File: src/rtl/hp35_wb_dbg_regs.sv
// Wishbone-classic debug register bank for hp35_core: control words, status snapshots,
// sticky edge events with interrupt, and an event counter. Optional macro: HP35_DBG_LA_OVERRIDE_EN.
module hp35_wb_dbg_regs #(
  parameter int unsigned NCTRL     = 4,
  parameter int unsigned NSTAT     = 4,
  parameter logic [31:0] BASE_ADDR = 32'h3000_0000
) (
  input  logic                  wb_clk_i,
  input  logic                  wb_rst_i,
  input  logic                  wbs_cyc_i,
  input  logic                  wbs_stb_i,
  input  logic                  wbs_we_i,
  input  logic [3:0]            wbs_sel_i,
  input  logic [31:0]           wbs_adr_i,
  input  logic [31:0]           wbs_dat_i,
  output logic [31:0]           wbs_dat_o,
  output logic                  wbs_ack_o,
  input  logic [NSTAT*32-1:0]   stat_i,
  input  logic                  evt_i,
`ifdef HP35_DBG_LA_OVERRIDE_EN
  input  logic [31:0]           la_data_in,
  input  logic [31:0]           la_oenb,
`endif
  output logic [NCTRL*32-1:0]   ctrl_o,
  output logic                  irq_o
);

  localparam logic [31:0] ID_VALUE = 32'h4850_3335;
  localparam logic [5:0]  IDX_ID     = 6'd0;
  localparam logic [5:0]  IDX_SNAP   = 6'd1;
  localparam logic [5:0]  IDX_STICKY = 6'd2;
  localparam logic [5:0]  IDX_COUNT  = 6'd3;
  localparam logic [5:0]  IDX_MASK   = 6'd4;

  logic [31:0] ctrl_q   [NCTRL];
  logic [31:0] shadow_q [NSTAT];
  logic [31:0] sticky_q;
  logic [31:0] mask_q;
  logic [31:0] count_q;
  logic [31:0] stat_q;
  logic [31:0] stat_d1_q;
  logic        ack_q;
  logic [31:0] dat_q;
  logic        irq_q;

  logic        hit;
  logic        accept;
  logic        wr;
  logic [5:0]  idx;
  logic [31:0] rd_data;
  logic [31:0] rise;
  logic [31:0] sticky_clr;
  logic        unused_adr;

  assign hit        = (wbs_adr_i[31:12] == BASE_ADDR[31:12]);
  assign accept     = wbs_cyc_i & wbs_stb_i & ~ack_q & hit;
  assign wr         = accept & wbs_we_i;
  assign idx        = wbs_adr_i[7:2];
  assign unused_adr = ^{wbs_adr_i[11:8], wbs_adr_i[1:0]};

  // Edge detect runs on a registered copy so a rise shows up in STICKY one edge later.
  assign rise       = stat_q & ~stat_d1_q;
  assign sticky_clr = (wr && idx == IDX_STICKY) ? wbs_dat_i : '0;

  always_comb begin
    rd_data = '0;
    case (idx)
      IDX_ID:     rd_data = ID_VALUE;
      IDX_STICKY: rd_data = sticky_q;
      IDX_COUNT:  rd_data = count_q;
      IDX_MASK:   rd_data = mask_q;
      default:    rd_data = '0;
    endcase
    for (int unsigned i = 0; i < NCTRL; i++) begin
      if (idx == 6'(16 + i)) rd_data = ctrl_q[i];
    end
    for (int unsigned i = 0; i < NSTAT; i++) begin
      if (idx == 6'(32 + i)) rd_data = shadow_q[i];
    end
  end

  always_ff @(posedge wb_clk_i) begin
    if (wb_rst_i) begin
      ack_q     <= 1'b0;
      dat_q     <= '0;
      irq_q     <= 1'b0;
      sticky_q  <= '0;
      mask_q    <= '0;
      count_q   <= '0;
      stat_q    <= stat_i[31:0];
      stat_d1_q <= stat_i[31:0];
      for (int unsigned i = 0; i < NCTRL; i++) ctrl_q[i] <= '0;
      for (int unsigned i = 0; i < NSTAT; i++) shadow_q[i] <= '0;
    end else begin
      ack_q     <= accept;
      dat_q     <= accept ? rd_data : '0;
      stat_q    <= stat_i[31:0];
      stat_d1_q <= stat_q;
      // Set has priority over write-1-to-clear on the same bit.
      sticky_q  <= (sticky_q & ~sticky_clr) | rise;
      irq_q     <= |(sticky_q & mask_q);

      if (wr && idx == IDX_COUNT) count_q <= '0;
      else if (evt_i)             count_q <= count_q + 32'd1;

      if (wr && idx == IDX_MASK) mask_q <= wbs_dat_i;

      if (wr && idx == IDX_SNAP && wbs_dat_i[0]) begin
        for (int unsigned i = 0; i < NSTAT; i++) shadow_q[i] <= stat_i[32*i +: 32];
      end

      for (int unsigned i = 0; i < NCTRL; i++) begin
        for (int unsigned b = 0; b < 4; b++) begin
          if (wr && idx == 6'(16 + i) && wbs_sel_i[b])
            ctrl_q[i][8*b +: 8] <= wbs_dat_i[8*b +: 8];
        end
      end
    end
  end

  always_comb begin
    for (int unsigned i = 0; i < NCTRL; i++) ctrl_o[32*i +: 32] = ctrl_q[i];
`ifdef HP35_DBG_LA_OVERRIDE_EN
    ctrl_o[31:0] = (la_oenb & ctrl_q[0]) | (~la_oenb & la_data_in);
`endif
  end

  assign wbs_ack_o = ack_q;
  assign wbs_dat_o = dat_q;
  assign irq_o     = irq_q;

endmodule

File: config.mk
export PLATFORM = asap7
export DESIGN_NAME = hp35_wb_dbg_regs
export DESIGN_NICKNAME = d
export VERILOG_FILES = /design/src/rtl/hp35_wb_dbg_regs.sv
export SDC_FILE = /design/constraint.sdc
export NUM_CORES = 1
export LEC_CHECK = 0
export BUFFER_PORTS_ARGS = -buffer_cell BUFx4_ASAP7_75t_R
export CORE_MARGIN = 1
export CORE_UTILIZATION = 58
export CORNER = TC
export CTS_CLUSTER_DIAMETER = 30
export CTS_CLUSTER_SIZE = 16
export DETAILED_ROUTE_END_ITERATION = 16
export HOLD_SLACK_MARGIN = 8.0
export PLACE_DENSITY = 0.8
export SLEW_MARGIN = 20
export SYNTH_ARGS = -nofsm -noshare
export SYNTH_HDL_FRONTEND = slang
export SYNTH_SLANG_ARGS = --single-unit
File: constraint.sdc
# times in ps, capacitances in fF
create_clock -name wb_clk_i -period 440 [get_ports wb_clk_i]
set_input_delay 88 -clock wb_clk_i [delete_from_list [all_inputs] [get_ports wb_clk_i]]
set_output_delay 88 -clock wb_clk_i [all_outputs]
set_load 5 [all_outputs]
File: asap7_excerpts/config.mk
# Some lines of asap7/config.mk
# The design's config.mk overrides what is set with ?=.
export DONT_USE_CELLS          = *x1p*_ASAP7* *xp*_ASAP7*
export DONT_USE_CELLS          += SDF* ICG*
export PLACE_DENSITY ?= 0.60
export MIN_ROUTING_LAYER       ?= M2
export MIN_CLK_ROUTING_LAYER   ?= M4
export MAX_ROUTING_LAYER       ?= M7
File: asap7_excerpts/tech.lef
# Some lines of asap7/lef/asap7_tech_1x_201209.lef
LAYER M1
  TYPE ROUTING ;
  DIRECTION VERTICAL ;
  PITCH 0.036 ;
  WIDTH 0.018 ;
END M1
LAYER M2
  TYPE ROUTING ;
  DIRECTION HORIZONTAL ;
  WIDTH 0.018 ;
  PITCH 0.045 0.036 ;
END M2
LAYER M3
  TYPE ROUTING ;
  DIRECTION VERTICAL ;
  PITCH 0.036 ;
  WIDTH 0.018 ;
END M3
LAYER M4
  TYPE ROUTING ;
  DIRECTION HORIZONTAL ;
  PITCH 0.048 ;
  WIDTH 0.024 ;
END M4
LAYER M5
  TYPE ROUTING ;
  DIRECTION VERTICAL ;
  PITCH 0.048 ;
  WIDTH 0.024 ;
END M5
LAYER M6
  TYPE ROUTING ;
  DIRECTION HORIZONTAL ;
  PITCH 0.064 ;
  WIDTH 0.032 ;
END M6
LAYER M7
  TYPE ROUTING ;
  DIRECTION VERTICAL ;
  PITCH 0.064 ;
  WIDTH 0.032 ;
  TYPE ROUTING ;
  DIRECTION VERTICAL ;
END M7
# Some lines of asap7/lef/asap7sc7p5t_28_R_1x_220121a.lef
SITE asap7sc7p5t
  CLASS CORE ;
  SIZE 0.054 BY 0.270 ;
END asap7sc7p5t
File: asap7_excerpts/setRC.tcl
# Some lines of asap7/setRC.tcl
# Resistance in kohm and capacitance in fF, per um of wire. Final timing uses extracted values instead.
set_layer_rc -layer M2 -resistance 4.62311E-02 -capacitance 1.84542E-01
set_layer_rc -layer M3 -resistance 3.63251E-02 -capacitance 1.53955E-01
set_layer_rc -layer M4 -resistance 2.03083E-02 -capacitance 1.89434E-01
set_layer_rc -layer M5 -resistance 1.93005E-02 -capacitance 1.71593E-01
set_layer_rc -layer M6 -resistance 1.18619E-02 -capacitance 1.76146E-01
set_layer_rc -layer M7 -resistance 1.25311E-02 -capacitance 1.47030E-01
set_wire_rc -signal -resistance 3.23151E-02 -capacitance 1.73323E-01
set_wire_rc -clock -resistance 5.13971E-02 -capacitance 1.44549E-01
File: asap7_excerpts/cells.lib
/* Parts of the Liberty data used for synthesis and timing (excerpt, values as in the source).
   Cells: for some kinds of gate, the type with the most instances after synthesis of run 1. Some
   cells of the worst setup path after layout of run 1 are included. Some of that path's arcs have
   their delay table, with only the index points near the path's slews and loads. Of an arc's
   conditions, only those that set its delay on the path are kept. The other tables are samples, cut
   to their first index points. All files have the units and conditions of the first. Everything
   else is left out. */
/* asap7/lib/NLDM/asap7sc7p5t_AO_RVT_TT_nldm_211120.lib.gz */
library (asap7sc7p5t_AO_RVT_TT_nldm_211120) {
  delay_model : table_lookup;
  capacitive_load_unit (1,ff);
  leakage_power_unit : "1pW";
  time_unit : "1ps";
  voltage_unit : "1V";
  input_threshold_pct_fall : 50;
  input_threshold_pct_rise : 50;
  nom_temperature : 25;
  nom_voltage : 0.7;
  output_threshold_pct_fall : 50;
  output_threshold_pct_rise : 50;
  slew_lower_threshold_pct_fall : 10;
  slew_lower_threshold_pct_rise : 10;
  slew_upper_threshold_pct_fall : 90;
  slew_upper_threshold_pct_rise : 90;
  operating_conditions (PVT_0P7V_25C) {
    process : 1;
    temperature : 25;
    voltage : 0.7;
  }
  cell (AO21x1_ASAP7_75t_R) {
    area : 0.08748;
    leakage_power () {
      value : 121.333;
    }
    pin (Y) {
      direction : output;
      function : "(A1 * A2) + (B)";
    }
    pin (A1) {
      direction : input;
      capacitance : 0.556025;
    }
    pin (A2) {
      direction : input;
      capacitance : 0.57002;
    }
    pin (B) {
      direction : input;
      capacitance : 0.570737;
    }
  }
}
/* asap7/lib/NLDM/asap7sc7p5t_SEQ_RVT_TT_nldm_220123.lib */
library (asap7sc7p5t_SEQ_RVT_TT_nldm_220123) {
  lu_table_template (delay_template_7x7) {
    variable_1 : input_net_transition;
    variable_2 : total_output_net_capacitance;
  }
  power_lut_template (passive_power_template_7x1) {
    variable_1 : input_transition_time;
  }
  cell (DFFHQNx1_ASAP7_75t_R) {
    area : 0.2916;
    leakage_power () {
      value : 229.737;
    }
    pin (QN) {
      direction : output;
      function : "IQN";
      timing () {
        related_pin : "CLK";
        timing_sense : non_unate;
        timing_type : rising_edge;
        cell_fall (delay_template_7x7) {
          index_1 ("10, 20");
          index_2 ("1.44, 2.88, 5.76, 11.52");
          values ( \
            "52.3665, 60.6831, 73.1098, 93.7363", \
            "55.6394, 63.9543, 76.3841, 97.0178" \
          );
        }
      }
    }
    pin (CLK) {
      direction : input;
      capacitance : 0.474736;
      internal_power () {
        when : "(!D * !QN)";
        fall_power (passive_power_template_7x1) {
          index_1 ("5, 10");
          values ( \
            "0.573837, 0.570405" \
          );
        }
      }
    }
    pin (D) {
      direction : input;
      capacitance : 0.558822;
    }
    ff (IQN,IQNN) {
      clocked_on : "CLK";
      next_state : "!D";
    }
  }
}
/* asap7/lib/NLDM/asap7sc7p5t_SIMPLE_RVT_TT_nldm_211120.lib.gz */
library (asap7sc7p5t_SIMPLE_RVT_TT_nldm_211120) {
  lu_table_template (delay_template_7x7_x1) {
    variable_1 : input_net_transition;
    variable_2 : total_output_net_capacitance;
  }
  cell (AND2x4_ASAP7_75t_R) {
    area : 0.1458;
    pin (Y) {
      direction : output;
      function : "(A * B)";
      timing () {
        related_pin : "B";
        timing_sense : positive_unate;
        timing_type : combinational;
        cell_rise (delay_template_7x7_x1) {
          index_1 ("10, 20");
          index_2 ("2.88, 5.76");
          values ( \
            "20.1789, 23.7591", \
            "23.3771, 26.9482" \
          );
        }
      }
    }
    pin (A) {
      direction : input;
      capacitance : 1.02282;
    }
    pin (B) {
      direction : input;
      capacitance : 0.986417;
    }
  }
  cell (NOR2x1_ASAP7_75t_R) {
    area : 0.08748;
    leakage_power () {
      value : 82.0628;
    }
    pin (Y) {
      direction : output;
      function : "(!A * !B)";
    }
    pin (A) {
      direction : input;
      capacitance : 1.00136;
    }
    pin (B) {
      direction : input;
      capacitance : 1.01718;
    }
  }
  cell (OR4x1_ASAP7_75t_R) {
    area : 0.10206;
    pin (Y) {
      direction : output;
      function : "(A) + (B) + (C) + (D)";
      timing () {
        related_pin : "A";
        timing_sense : positive_unate;
        timing_type : combinational;
        cell_fall (delay_template_7x7_x1) {
          index_1 ("40, 80");
          index_2 ("2.88, 5.76");
          values ( \
            "51.1899, 62.2446", \
            "60.4767, 71.8602" \
          );
        }
      }
      timing () {
        related_pin : "D";
        timing_sense : positive_unate;
        timing_type : combinational;
        cell_fall (delay_template_7x7_x1) {
          index_1 ("20, 40, 80");
          index_2 ("0.72, 1.44");
          values ( \
            "39.549, 43.6281", \
            "42.9612, 47.0284", \
            "47.8582, 52.0525" \
          );
        }
      }
    }
    pin (A) {
      direction : input;
      capacitance : 0.596175;
    }
    pin (B) {
      direction : input;
      capacitance : 0.551855;
    }
    pin (C) {
      direction : input;
      capacitance : 0.547777;
    }
    pin (D) {
      direction : input;
      capacitance : 0.567232;
    }
  }
  cell (OR5x1_ASAP7_75t_R) {
    area : 0.11664;
    pin (Y) {
      direction : output;
      function : "(A) + (B) + (C) + (D) + (E)";
      timing () {
        related_pin : "E";
        timing_sense : positive_unate;
        timing_type : combinational;
        cell_fall (delay_template_7x7_x1) {
          index_1 ("10, 20");
          index_2 ("5.76, 11.52, 23.04");
          values ( \
            "70.1981, 90.7104, 128.885", \
            "72.0801, 92.6114, 130.787" \
          );
        }
      }
    }
    pin (A) {
      direction : input;
      capacitance : 0.516661;
    }
    pin (B) {
      direction : input;
      capacitance : 0.469667;
    }
    pin (C) {
      direction : input;
      capacitance : 0.468006;
    }
    pin (D) {
      direction : input;
      capacitance : 0.468636;
    }
    pin (E) {
      direction : input;
      capacitance : 0.505944;
    }
  }
  cell (XOR2x2_ASAP7_75t_R) {
    area : 0.16038;
    pin (Y) {
      direction : output;
      function : "(A * !B) + (!A * B)";
      timing () {
        related_pin : "B";
        timing_sense : negative_unate;
        timing_type : combinational;
        when : "A";
        cell_rise (delay_template_7x7_x1) {
          index_1 ("80, 160, 320");
          index_2 ("1.44, 2.88");
          values ( \
            "52.0016, 55.7896", \
            "63.9462, 67.7605", \
            "81.2097, 85.0174" \
          );
        }
      }
    }
    pin (A) {
      direction : input;
      capacitance : 0.920837;
    }
    pin (B) {
      direction : input;
      capacitance : 0.972031;
    }
  }
}
# --- After elaboration in Yosys (flattened, before gate mapping) ---
# Memories as Yosys holds them, arrays and structs flattened.
# Cells that the tools add are included.
word_totals:
  ff_bits: 194
  latchBits: 0
  ramBits: 256
  mem_bits_ro: 0
  inputBits: 202
  output_inout_bits: 162
  elab_cells: 169
  n_memories: 2
classes:
  n_addsub: 1
  multipliers: 0
  n_div: 0
  order_cmp: 0
  n_eq_ne: 13
  shift: 0
  mux: 84
  bitwise: 32
  reduce_logical: 29
memory_table:
  columns: ["memory", "depth", "word_bits", "rd", "rd_ports_with_merged_regs", "wr", "line", "text"]
  rows:
  - ["ctrl_q", 4, 32, 4, 0, 4, "35", "logic [31:0] ctrl_q [NCTRL];"]
  - ["shadow_q", 4, 32, 4, 0, 4, "36", "logic [31:0] shadow_q [NSTAT];"]
ops:
  columns: ["cell", "count"]
  rows:
  - ["32-bit two-way mux", 14]
  - ["8-bit two-way mux", 16]
  - ["32-bit case mux with 4 select lines", 1]
  - ["32-bit bitwise AND", 3]
  - ["32-bit NOT", 2]
  - ["1-bit two-way mux", 53]
  - ["32-bit by 1-bit adder with 32-bit output (second input constant)", 1]
  - ["32-bit OR", 1]
  - ["32-bit OR reduction", 1]
  - ["1-bit logical AND", 25]
  - ["6-bit by 5-bit equality test with 1-bit output (second input constant)", 4]
  - ["6-bit equality test (second input constant)", 4]
  - ["20-bit by 18-bit equality test with 1-bit output (second input constant)", 1]
  - ["1-bit OR", 20]
  - ["6-bit by 2-bit equality test with 1-bit output (second input constant)", 2]
  - ["6-bit by 1-bit equality test with 1-bit output (second input constant)", 1]
  - ["6-bit by 3-bit equality test with 1-bit output (second input constant)", 1]
  - ["6-bit zero test", 1]
  - ["1-bit bitwise AND", 4]
  - ["2-bit OR reduction", 2]
  - ["1-bit NOT", 2]

# --- Logic depth before layout (Yosys ltp) ---
# Gate-level depths: netlist of run 1.
logic_depth:
  ltp_word: 10
  depth_mapped: 8
  mapped_depth_nobuf: 5

# --- Worst setup path before layout of run 1 ---
# No wires, ideal clock.
synth_path:
  kind: "input to register"
  start: "input port wbs_adr_i[19]"
  end: "memory ctrl_q[3][4], in the netlist ctrl_q[0][100]"
  setup_ps: 20.1
  arrival_time_ps: 324.9
  required_ps: 419.9
  path_slack_ps: 95.1
  cell_stages: 8
  path_buffers: 3
  cell_sequence: "OR3x1 > OR5x1 > NOR3x1 > BUFx3 > BUFx3 > BUFx3 > AND4x1 > AO21x1"
synth_lines:
  columns: ["element", "line", "text"]
  rows:
  - ["from (decl)", "14", "input logic [31:0] wbs_adr_i,"]
  - ["to (decl)", "35", null]

# --- Worst setup path in the final report of run 1 ---
layout_path:
  start: "register count_q[0]"
  end: "register count_q[18]"
layout_via:
  elab_chain_len: 1
layout_rtl:
  columns: ["element", "line", "text"]
  rows:
  - ["from (decl)", "39", "logic [31:0] count_q;"]
  - ["from (signal assigned)", "104", "else if (evt_i) count_q <= count_q + 32'd1;"]
  - ["32-bit by 1-bit adder with 32-bit output", "104", null]
# Every way passes these cells.
# A chain may end at the register's enable or synchronous reset.

# --- The excerpt's cells in the synthesized netlist of run 1 ---
synth_cells_by_type:
  columns: ["lib_cell", "count", "area_um2"]
  rows:
  - ["DFFHQNx1", 450, 131.220]
  - ["AO21x1", 304, 26.594]
  - ["NOR2x1", 282, 24.669]
  - ["OR4x1", 46, 4.695]
  - ["OR5x1", 16, 1.866]
  - ["XOR2x2", 11, 1.764]
  - ["AND2x4", 9, 1.312]
  - ["other types (28)", 1231, 116.305]
  - ["total", 2349, 308.425]

# --- Slew, load and delay along the final worst setup path of run 1 ---
# Loads are pin plus wire capacitance. Wire resistance can move a delay away from a plain table lookup.
layout_path_start:
  kind: "register to register"
  launch_clk_at_ps: 92.1
layout_path_arcs:
  columns: ["lib_cell", "arc", "edges", "input_wire_delay_ps", "input_transition_ps", "fanout", "load_cap_fF", "arc_delay_ps", "out_arrival_ps"]
  rows:
  - ["DFFHQNx1", "CLK -> QN", "rise -> fall", 0.0, 13.6, 5, 5.02, 70.8, 162.8]
  - ["OR4x1", "A -> Y", "fall -> fall", 0.5, 51.1, 5, 3.45, 55.7, 219.1]
  - ["OR4x1", "D -> Y", "fall -> fall", 0.5, 34.3, 2, 1.43, 45.9, 265.5]
  - ["OR5x1", "E -> Y", "fall -> fall", 0.2, 19.5, 10, 10.67, 87.0, 352.7]
  - ["XOR2x2", "B -> Y", "fall -> rise", 3.2, 90.5, 1, 1.03, 52.5, 408.4]
  - ["AND2x4", "B -> Y", "rise -> rise", 0.1, 12.5, 1, 0.68, 18.2, 426.7]
layout_path_end:
  arrival_time_ps: 426.7
  required_ps: 515.8
  path_slack_ps: 89.0

==> results of run 1 <==
registers in the layout (all words and copies together), names as in the netlist:
| name | flops |
|---|---|
| ctrl_q | 128 |
| shadow_q | 128 |
| count_q | 32 |
| mask_q | 32 |
| stat_d1_q | 32 |
| stat_q | 32 |
| sticky_q | 32 |
| wbs_dat_o | 32 |
| irq_o | 1 |
| wbs_ack_o | 1 |
worst max-delay path: cells and delay by family (launching register included):
| kind | cells | cell delay, ps |
|---|---|---|
| xor gates and xnor gates | 1 | 52 |
| and+or+nand+nor | 4 | 207 |
| DFF | 1 | 71 |
report_power, final:
part	switching, mW	internal (mW)
clock network	0.441	0.510
registers	0.0175	1.23
logic	0.0785	0.0797
stage by stage:
stage | hold WS [ps] | setup slack [ps]
floorplan | 64.6 | 95.1
global placement | 66.2 | 39.2
detailed placement | 67.4 | 37.3
CTS | 19.7 | 95.1
global route | 18.5 | 84.9
finish | 22.0 | 89.0
synth_stat cells, drive strengths merged:
master	number	share of area, %
OA222	16	0.91
AND3	29	0.83
XOR2	11	0.57
INV	246	3.5
OR3	31	0.88
XNOR2	1	0.052
OA211	49	1.9
AOI21	25	0.95
OR5	16	0.61
NOR2	282	8.0
NAND3	1	0.052
OAI22	46	2.2
NAND2	37	1.0
OR4	46	1.5
OA21	103	3.4
NOR3	1	0.052
AOI211	32	1.8
OA22	103	4.9
AND5	3	0.11
AND4	277	9.2
AO21	304	8.6
BUF	199	4.9
AOI22	1	0.047
OAI21	15	0.57
OR2	14	0.40
AO221	2	0.095
DFFHQN	450	43
AND2	9	0.43
layout make-up:
cell class	instances	area (sq um)	share of cell area, %
multi-input combinational	1454	151	42.5
sequential	450	131	36.9
timing repair buffer	447	46.4	13.1
inverter	246	10.8	3.04
clock buffer	35	10.5	2.95
tap	170	4.96	1.39
clock inverter	2	0.525	0.148
path summary, 6_finish.rpt:
path                                start                       end  cells after the start
setup reg to reg  count_q[0]$_SDFFE_PP0P_  count_q[18]$_SDFFE_PP0P_                      5
hold reg to reg        stat_q[31]$_DFF_P_     stat_d1_q[31]$_DFF_P_                      2
setup / recovery  count_q[0]$_SDFFE_PP0P_  count_q[18]$_SDFFE_PP0P_                      5
hold / removal                 stat_i[22]        stat_q[22]$_DFF_P_                      2
layer usage:
layer  wire (microns)  vias to the layer above  global-route usage, %
M5                453                        6                   5.04
M4               1840                      402                   8.74
M7                  7                        -                  0.126
M6                  1                        2                      0
M1                  -                     8913                      -
M3               4060                     2813                   31.3
M2               3120                    13300                   41.2
cell families after synthesis:
group	synth area share [%]
AO/OA/AOI/OAI	25.3
buffers and inverters	8.42
XOR/XNOR	0.624
AND/OR/NAND/NOR	23.1
flip-flops	42.5
==> results.toml, run 1 <==
[status]
run_status = "complete, no violations"

[yosys]
netlist_area_sq_um = 308
yosys_reg_bits = 450
synth_area_per_cell_sq_um = 0.131
synth.lib_cells_used.distinct = 35
synth-seq-area-share_pct = 42.5
synthesis.instances = 2349
post_syn_nets = 2551
synth_warnings = 1

[critical_path]
criticalPathCategory = "flip-flop to flip-flop"
end_kind = "flip-flop"
critical_path.max_stage_delay_ps = 87
path_cells = "OR4x1 -> OR4x1 -> OR5x1 -> XOR2x2 -> AND2x4"
critical_path_start_type = "flip-flop"
path_common_cell = "OR4x1_ASAP7_75t_R"
worstPathMaxFanout = 10
arrival_ps = 427
worstPathRequired_ps = 516
crit_slowest_cell = "OR5x1_ASAP7_75t_R"
r2r_slack_ps = 89

[sta]
setup-violations-final = 0
relSlewSlack_pct = 32.8
final-hold-violation-count = 0
post_route_setup_tns_ps = 0
rsz_0062_raised_after_global_routing = "false"
period_minus_slack_ps = 351
final.setup_skew_ps = 9.70
max_slew.worst_pin.slew_ps = 215
drv_slew = 0
max_freq_mhz = 2850
post-route-period-util_pct = 79.8

[global_route]
grt_pass1_vias = 21800
grt_start_max_net_pins = 153
grt_overflow = 0
first_pass_grt_wire_length_microns = 13300
global_route.usage.total_pct = 17.4

[finish]
final_cells = 2804
final_cell_area_sq_um = 356
final_common_cell = "DFFHQNx1_ASAP7_75t_R"
n_fill_cell = 2703
antenna_cells_inserted = 0
fin_nets = 2835
share_of_the_core_filled_with_cells_pct = 67.4
post_route_cells_drive_above_1_share_pct = 30.2
layout.cells.most_common_list = "DFFHQNx1_ASAP7_75t_R (450), BUFx4_ASAP7_75t_R (356), AO21x1_ASAP7_75t_R (304), NOR2x1_ASAP7_75t_R (282), AND4x1_ASAP7_75t_R (276)"
synthesis_to_finish_area_growth_pct = 15.3

[die]
fp-row-count = 85
boundaryPins = 364
die_width_microns = 25.1
die-area_sq_um = 628
die_y_microns = 25.1
core_area_sq_um = 528
start_util_pct = 58.4

[power_and_ir_drop]
p_total_mw = 2.36
cellLeakagePower_nw = 359
power_per_cell_area_nw_per_um2 = 6630
irDropWorstVdd_uv = 3170

[route]
avgRoutedWirePerCell_microns = 3.38
drt_first_pass_iters = 4
postRouteAntennaNets = 0
routed-via-count = 25500
drc_errors_left = 0
route.detailed.vias_per_inst = 9.08
routed_wirelength_microns = 9490
drtIter0Drc = 681

[min_path]
hp_class = "input port to flip-flop"

[clock_network]
clock_latency_on_the_worst_skew_pair_ps = 94
cts_setup_buffers = 0
cts.sink_count = 450
number_of_cts_inserted_buffers = 34
htreeDepth = 2
resized_after_cts = 0
ctsHoldBuffers = 32
cts-root-to-sink-buffers = 3
clk_root_buffer_cell = "BUFx8_ASAP7_75t_R"
tritoncts_clock_tree = "done"
clkSlewWorstSetupHoldPaths_ps = 14

[placement]
dp.cells = 2732
portBuffers = 357
post_dp_cell_area_sq_um = 341
detailedPlacementHpwl_microns = 6850
gp_congestion = 0.675

[job]
drv.max_cap_violation_count = 0
No activity file was read; power rests on OpenSTA's default activity.
==> run 2: changes to the inputs <==
--- a/config.mk
+++ b/config.mk
@@ -5,15 +5,16 @@
 export SDC_FILE = /design/constraint.sdc
 export NUM_CORES = 1
 export LEC_CHECK = 0
+export ABC_AREA = 1
 export BUFFER_PORTS_ARGS = -buffer_cell BUFx4_ASAP7_75t_R
 export CORE_MARGIN = 1
-export CORE_UTILIZATION = 58
+export CORE_UTILIZATION = 53
 export CORNER = TC
 export CTS_CLUSTER_DIAMETER = 30
 export CTS_CLUSTER_SIZE = 16
 export DETAILED_ROUTE_END_ITERATION = 16
 export HOLD_SLACK_MARGIN = 8.0
-export PLACE_DENSITY = 0.8
+export PLACE_DENSITY = 0.77
 export SLEW_MARGIN = 20
 export SYNTH_ARGS = -nofsm -noshare
 export SYNTH_HDL_FRONTEND = slang
==> constraint.sdc (replaced) <==
# times in ps, capacitances in fF
create_clock -name wb_clk_i -period 290 [get_ports wb_clk_i]
set_input_delay 58 -clock wb_clk_i [delete_from_list [all_inputs] [get_ports wb_clk_i]]
set_output_delay 58 -clock wb_clk_i [all_outputs]
set_load 5 [all_outputs]
==> run 2 against run 1 <==
Compared with the run above:
- power is 56% higher
- final cell count increased by 15%
- synthesized area up 6.4%
- largest cell class unchanged
- the run now ends with setup timing unresolved
- design area rose by 14%
- wire length shrank 5.5%
- critical path type unchanged
- flip-flop and latch count stayed put
- clock power increased by 51%
- critical endpoint is now ctrl_q[0][46]$_SDFFCE_PN0P_
- highest routed layer is now M5
==> results.toml, run 2 <==
[status]
run_status = "finished, violations left"
failing_checks = "setup timing"

[sta]
max_freq_mhz = 3330
max_slew.worst_pin.slew_ps = 117
relSlewSlack_pct = 63.4
hold_ws_ps = 10.5
period_minus_slack_ps = 300
timing.final.ws_setup_ps = -10.2
setup-violations-final = 35
final-hold-violation-count = 0
post-route-period-util_pct = 104
final.setup_skew_ps = 9.21
post_route_setup_tns_ps = -98.4
rsz_0062_raised_after_global_routing = "true"
drv_slew = 0

[route]
drc_errors_left = 0
m4_length_microns = 1000
routed_wirelength_microns = 8960
wl_m2_microns = 2820
drtIter0Drc = 508
drt_first_pass_iters = 6
routed-via-count = 24000
avgRoutedWirePerCell_microns = 2.78
postRouteAntennaNets = 0
m3RoutedLength_microns = 4710
route.detailed.vias_per_inst = 7.45

[critical_path]
criticalPathCategory = "flip-flop to flip-flop"
timing.rr.start = "wbs_ack_o$_SDFF_PP0_"
reg2regPathDepth = 8
end_kind = "flip-flop"
worst-path-buf-inv = 2
critical_path.max_stage_delay_ps = 59
worstSetupStartpoint = "wbs_ack_o$_SDFF_PP0_"
path_common_cell = "NAND3x1_ASAP7_75t_R"
critical-path-top-delay-family = "simple AND/OR/NAND/NOR gates"
worstPathMaxFanout = 16
path_cells = "NAND3x1 -> NOR2x1 -> NAND3x2 -> BUFx3 -> NOR3x1 -> BUFx6f -> NAND3x1 -> OAI21x1"
critical_path_start_type = "flip-flop"
crit_slowest_cell = "DFFHQNx1_ASAP7_75t_R"
arrival_ps = 381
worstPathRequired_ps = 371
r2r_end = "ctrl_q[0][46]$_SDFFCE_PN0P_"
r2r_slack_ps = -10

[finish]
reg.largest.list = "ctrl_q: 128 flops, shadow_q: 128 flops"
final_cell_area_sq_um = 405
post_route_cells_drive_above_1_share_pct = 27.8
fin_nets = 3244
synthesis_to_finish_area_growth_pct = 23.6
final_common_cell = "DFFHQNx1_ASAP7_75t_R"
antenna_cells_inserted = 0
layout.cells.most_common_list = "DFFHQNx1_ASAP7_75t_R (450), NAND2x1_ASAP7_75t_R (391), BUFx4_ASAP7_75t_R (357), INVx1_ASAP7_75t_R (355), OAI21x1_ASAP7_75t_R (325)"

[die]
die_y_microns = 26.9
start_util_pct = 53.8
core_area_sq_um = 610
fp-row-count = 91
boundaryPins = 364
die-area_sq_um = 723
die_width_microns = 26.9

[yosys]
synth_warnings = 1
async_reset_ff_share_pct = 0
synth-seq-area-share_pct = 40.0
yosys-top-cells-area = "DFFHQNx1_ASAP7_75t_R (40%), OAI21x1_ASAP7_75t_R (12%), NAND2x1_ASAP7_75t_R (11%), NAND3x1_ASAP7_75t_R (9.1%), INVx1_ASAP7_75t_R (4.8%)"
yosys_reg_bits = 450
post_syn_nets = 2664
synth.top_cell.area_share_pct = 40.0
netlist_area_sq_um = 328
synth.most_common_cell = "DFFHQNx1_ASAP7_75t_R"
synth.lib_cells_used.distinct = 35
synth_largest_area_cell = "DFFHQNx1_ASAP7_75t_R"
ys_dominant_reg_cell = "DFFHQNx1_ASAP7_75t_R"
synth_top_cells_by_count = "DFFHQNx1_ASAP7_75t_R (450), NAND2x1_ASAP7_75t_R (402), INVx1_ASAP7_75t_R (359)"
synth_area_per_cell_sq_um = 0.133
synthesis.instances = 2462

[power_and_ir_drop]
p_total_mw = 3.67
power_per_cell_area_nw_per_um2 = 9050
power_spent_charging_and_discharging_nets_mw = 0.872
switching_share_pct = 23.8
power_frac_clock_pct = 39.2
cellLeakagePower_nw = 406
comb_power_share_pct = 9.4
internal_power_mw = 2.80
seqPwrFrac_pct = 51.5
irDropWorstVdd_uv = 4330

[clock_network]
htreeDepth = 2
number_of_cts_inserted_buffers = 34
clock_latency_on_the_worst_skew_pair_ps = 93
cts-root-to-sink-buffers = 3
clk_root_buffer_cell = "BUFx8_ASAP7_75t_R"
clkSlewWorstSetupHoldPaths_ps = 16
tritoncts_clock_tree = "done"
cts.sink_count = 450

[placement]
post_dp_cell_area_sq_um = 376
portBuffers = 357
detailedPlacementHpwl_microns = 7120
gp_congestion = 0.674

[global_route]
grt_pass1_vias = 22900
global_route.usage.total_pct = 14.6
grt_start_max_net_pins = 45
first_pass_grt_wire_length_microns = 13100
grt_overflow = 0

[min_path]
worst_hold_path.endpoint = "ctrl_q[0][70]$_SDFFCE_PN0P_"
hp_class = "input port to flip-flop"
min_from = "wbs_dat_i[6]"
min_delay_path_depth = 3

[job]
drv.max_cap_violation_count = 0
==> run 2: cell types whose count changed after synthesis, moves of 97 or more <==
cell	delta
OAI21x1_ASAP7_75t_R	+310
INVx1_ASAP7_75t_R	+115
NOR2x1_ASAP7_75t_R	-128
AO21x1_ASAP7_75t_R	-259
OA22x2_ASAP7_75t_R	-97
AND4x1_ASAP7_75t_R	-268
NAND3x1_ASAP7_75t_R	+186
NAND2x1_ASAP7_75t_R	+365
==> run 2: per-stage QoR <==
step | utilization, % | cells | worst slack [ps]
CTS | 65.7 | 3214 | -0.208
detailed placement | 61.7 | 3004 | -52.0
global route | 66.4 | 3225 | -8.07
finish | 66.4 | 3225 | -10.2
global placement | 61.7 | 3004 | -49.6
floorplan | - | 2462 | -22.6
==> run 2: layout make-up <==
| type | count | area [sq um] |
|---|---|---|
| well taps | 182 | 5.31 |
| fillers | 2976 | 205 |
| flip-flops and latches | 450 | 131 |
| clock buffers | 35 | 10.5 |
| clock inverters | 2 | 0.525 |
| inverters | 361 | 15.9 |
| multi-input cells | 1498 | 171 |
| repair buffers | 697 | 70.5 |
==> run 2: repair_timing <==
| item | 4_1_cts | 5_1_grt |
|---|---|---|
| pin swaps | 8 | 15 |
| hold buffers | 167 | 2 |
| setup endpoints to repair | 163 | 144 |
| resized for setup | 13 | 38 |
| setup buffers | 4 | 8 |
| endpoints found under the hold margin | 210 | 5 |
| cloned | 2 | 1 |
==> run 2: kinds of logic (layout without fill, tap and decap cells) <==
kind of cell           count (synthesis)  count (layout)  synth area share (%)
AO/OA/AOI/OAI                        584             585                  21.0
buffers and inverters                516            1095                  8.48
XOR/XNOR                               2               2                0.0978
flip-flops                           450             450                  40.0
AND/OR/NAND/NOR                      910             911                  30.4
==> run 2: power by group through the flow <==
stage	Combinational, mW	Sequential (mW)	Clock (mW)
floorplan	0.173	1.94	0
global placement	0.289	1.94	0
detailed placement	0.292	1.94	0
CTS	0.333	1.89	1.43
global route	0.354	1.89	1.49
finish	0.343	1.89	1.44
==> run 2: worst max path at each step <==
stage | end | cells after the start
detailed placement | shadow_q[1][0]$_SDFFCE_PN0P_ | 9
floorplan | count_q[19]$_SDFFE_PP0P_ | 9
global placement | shadow_q[3][1]$_SDFFCE_PN0P_ | 9
finish | ctrl_q[0][46]$_SDFFCE_PN0P_ | 8
global route | count_q[31]$_SDFFE_PP0P_ | 9
CTS | shadow_q[0][23]$_SDFFCE_PN0P_ | 9
==> run 2: worst reg2reg max path, delay by kind of cell, from the launching register on <==
| family | cells | stage delay [ps] |
|---|---|---|
| AND/OR/NAND/NOR | 5 | 149 |
| buffers and inverters | 2 | 67 |
| flip-flops | 1 | 59 |
| AO/OA/AOI/OAI | 1 | 16 |
==> run 2: metal layers <==
metal | up-vias | GRT usage, % | share of wire (%)
M1 | 9034 | - | -
M2 | 13000 | 30.1 | 31
M3 | 1655 | 32.6 | 53
M4 | 323 | 3.49 | 11
M5 | 0 | 4.65 | 4.8
M6 | 0 | 0 | 0
M7 | - | 0 | 0
==> run 3: changes to the inputs <==
==> config.mk (replaced) <==
export PLATFORM = asap7
export DESIGN_NAME = hp35_wb_dbg_regs
export DESIGN_NICKNAME = d
export VERILOG_FILES = /design/src/rtl/hp35_wb_dbg_regs.sv
export SDC_FILE = /design/constraint.sdc
export NUM_CORES = 1
export LEC_CHECK = 0
export BUFFER_PORTS_ARGS = -buffer_cell BUFx4_ASAP7_75t_R
export CORE_MARGIN = 1
export CORE_UTILIZATION = 52
export CORNER = TC
export CTS_CLUSTER_DIAMETER = 30
export CTS_CLUSTER_SIZE = 16
export DETAILED_ROUTE_END_ITERATION = 16
export HOLD_SLACK_MARGIN = 8.0
export PLACE_DENSITY = 0.76
export SYNTH_ARGS = -nofsm -noshare
export SYNTH_HDL_FRONTEND = slang
export SYNTH_SLANG_ARGS = --single-unit
==> run 3 against run 2 <==
Compared with the run above:
- the flow still finishes with violations (setup timing)
- worst hold slack worse by 0.40 ps
- maximum frequency fell by 1.1%
- count of clock-buffer cells in the layout did not move
- combinational power fell by 17%
- wire length increased by 13%
- clock power barely moved
==> results.toml, run 3 (synthesis results as in run 1) <==
[critical_path]
arrival_ps = 380
worstSetupStartpoint = "wbs_ack_o$_SDFF_PP0_"
path_cells = "INVx1 -> OR4x1 -> NOR3x1 -> BUFx3 -> BUFx6f -> BUFx12f -> AND4x1 -> AO21x1"
criticalPathCategory = "flip-flop to flip-flop"
timing.rr.start = "wbs_ack_o$_SDFF_PP0_"
critical_path_start_type = "flip-flop"
worstPathRequired_ps = 366
crit_slowest_cell = "DFFHQNx1_ASAP7_75t_R"
end_kind = "flip-flop"
r2r_slack_ps = -14
worstPathMaxFanout = 32
critical_path.max_stage_delay_ps = 54

[power_and_ir_drop]
p_total_mw = 3.63
irDropWorstVdd_uv = 4750
cellLeakagePower_nw = 416
power_per_cell_area_nw_per_um2 = 9440

[route]
drt_first_pass_iters = 4
drtIter0Drc = 737
route.detailed.vias_per_inst = 8.60
avgRoutedWirePerCell_microns = 3.29
drc_errors_left = 0
routed_wirelength_microns = 10100
postRouteAntennaNets = 0
routed-via-count = 26500

[clock_network]
clk_root_buffer_cell = "BUFx8_ASAP7_75t_R"
htreeDepth = 2
tritoncts_clock_tree = "done"
cts-root-to-sink-buffers = 3
cts.sink_count = 450
clkSlewWorstSetupHoldPaths_ps = 14
clock_latency_on_the_worst_skew_pair_ps = 94
number_of_cts_inserted_buffers = 34

[sta]
max_slew.worst_pin.slew_ps = 209
relSlewSlack_pct = 34.7
post-route-period-util_pct = 105
setup-violations-final = 203
post_route_setup_tns_ps = -1127
max_freq_mhz = 3290
period_minus_slack_ps = 304
final-hold-violation-count = 0
timing.final.ws_setup_ps = -13.6
drv_slew = 0
rsz_0062_raised_after_global_routing = "true"
final.setup_skew_ps = 11.0

[finish]
synthesis_to_finish_area_growth_pct = 24.5
post_route_cells_drive_above_1_share_pct = 37.4
antenna_cells_inserted = 0
share_of_the_core_filled_with_cells_pct = 65.8
reg.largest.list = "ctrl_q: 128 flops, shadow_q: 128 flops"
layout.cells.most_common_list = "DFFHQNx1_ASAP7_75t_R (450), BUFx4_ASAP7_75t_R (356), AO21x1_ASAP7_75t_R (304), NOR2x1_ASAP7_75t_R (277), AND4x1_ASAP7_75t_R (275)"
fin_nets = 3101
final_common_cell = "DFFHQNx1_ASAP7_75t_R"

[global_route]
first_pass_grt_wire_length_microns = 14200
grt_pass1_vias = 23200
grt_overflow = 0
grt_start_max_net_pins = 90
global_route.usage.total_pct = 16.6

[placement]
gp_congestion = 0.652
portBuffers = 357
worst_slack_after_detailed_placement_ps = -58.0
detailedPlacementHpwl_microns = 7370

[status]
failing_checks = "setup timing"
run_status = "finished, violations left"

[die]
die_y_microns = 26.4
start_util_pct = 52.8
boundaryPins = 364
core_area_sq_um = 584
die-area_sq_um = 695
fp-row-count = 89
die_width_microns = 26.4

[job]
drv.max_cap_violation_count = 0

[min_path]
hp_class = "input port to flip-flop"
min_from = "stat_i[80]"
-- run 3: cell count changes in the layout (fill, tap and decap cells not counted), sizes merged, moves of 97 or more --
cell,previous run,this run
NAND2,402,37
OA22,6,103
AND4,8,277
AO21,46,304
INV,362,247
NAND3,188,1
OAI21,325,15
NOR2,158,282
-- run 3: path summary, 6_finish.rpt --
kind,endpoint,cells after the start
setup / recovery,shadow_q[2][12]$_SDFFCE_PN0P_,8
setup reg to reg,shadow_q[2][12]$_SDFFCE_PN0P_,8
hold reg to reg,stat_d1_q[18]$_DFF_P_,2
hold / removal,shadow_q[2][16]$_SDFFCE_PN0P_,3
-- run 3: worst max-delay path, delay by kind of cell, from the launching register on --
| kind | cells | cell delay (ps) |
|---|---|---|
| AND/OR/NAND/NOR | 3 | 118 |
| flip-flops | 1 | 54 |
| buffers and inverters | 4 | 83 |
| AO/OA/AOI/OAI | 1 | 18 |
-- run 3: per-layer routing --
layer	vias up	global-route usage (%)	wire length (microns)
M5	2	3.89	372
M4	369	7.60	1740
M6	0	0	1
M1	9445	-	-
M2	14000	40.3	3550
M3	2649	29.9	4450
M7	-	0	0
-- run 3: final cells by class --
cell class	instances	area (sq um)
fill	2902	200
multi-input combinational	1454	152
sequential	450	131
timing repair buffer	713	73.9
inverter	246	10.8
clock buffer	35	10.5
tap	178	5.19
clock inverter	2	0.525
-- run 3: metrics by stage --
step	area, sq um	hold slack (ps)	std cells
floorplan	310	47.4	2349
global placement	355	66.5	2848
detailed placement	355	67.5	2848
CTS	378	8.03	3045
global route	384	8.03	3078
finish	384	10.1	3078
-- run 3: repair_timing --
item / 4_1_cts / 5_1_grt
hold buffers: 152 / 8
cloned: 1 / 16
setup endpoints to repair: 251 / 352
pin swaps: 25 / 67
gates resized for setup: 11 / 71
hold endpoints to repair: 165 / 8
setup buffers: 7 / 10
-- run 3: where the power goes --
part | switching, mW | internal, mW | total (mW)
sequential | 0.0272 | 1.87 | 1.90
clock | 0.671 | 0.774 | 1.44
combinational | 0.133 | 0.152 | 0.285
total | 0.831 | 2.80 | 3.63
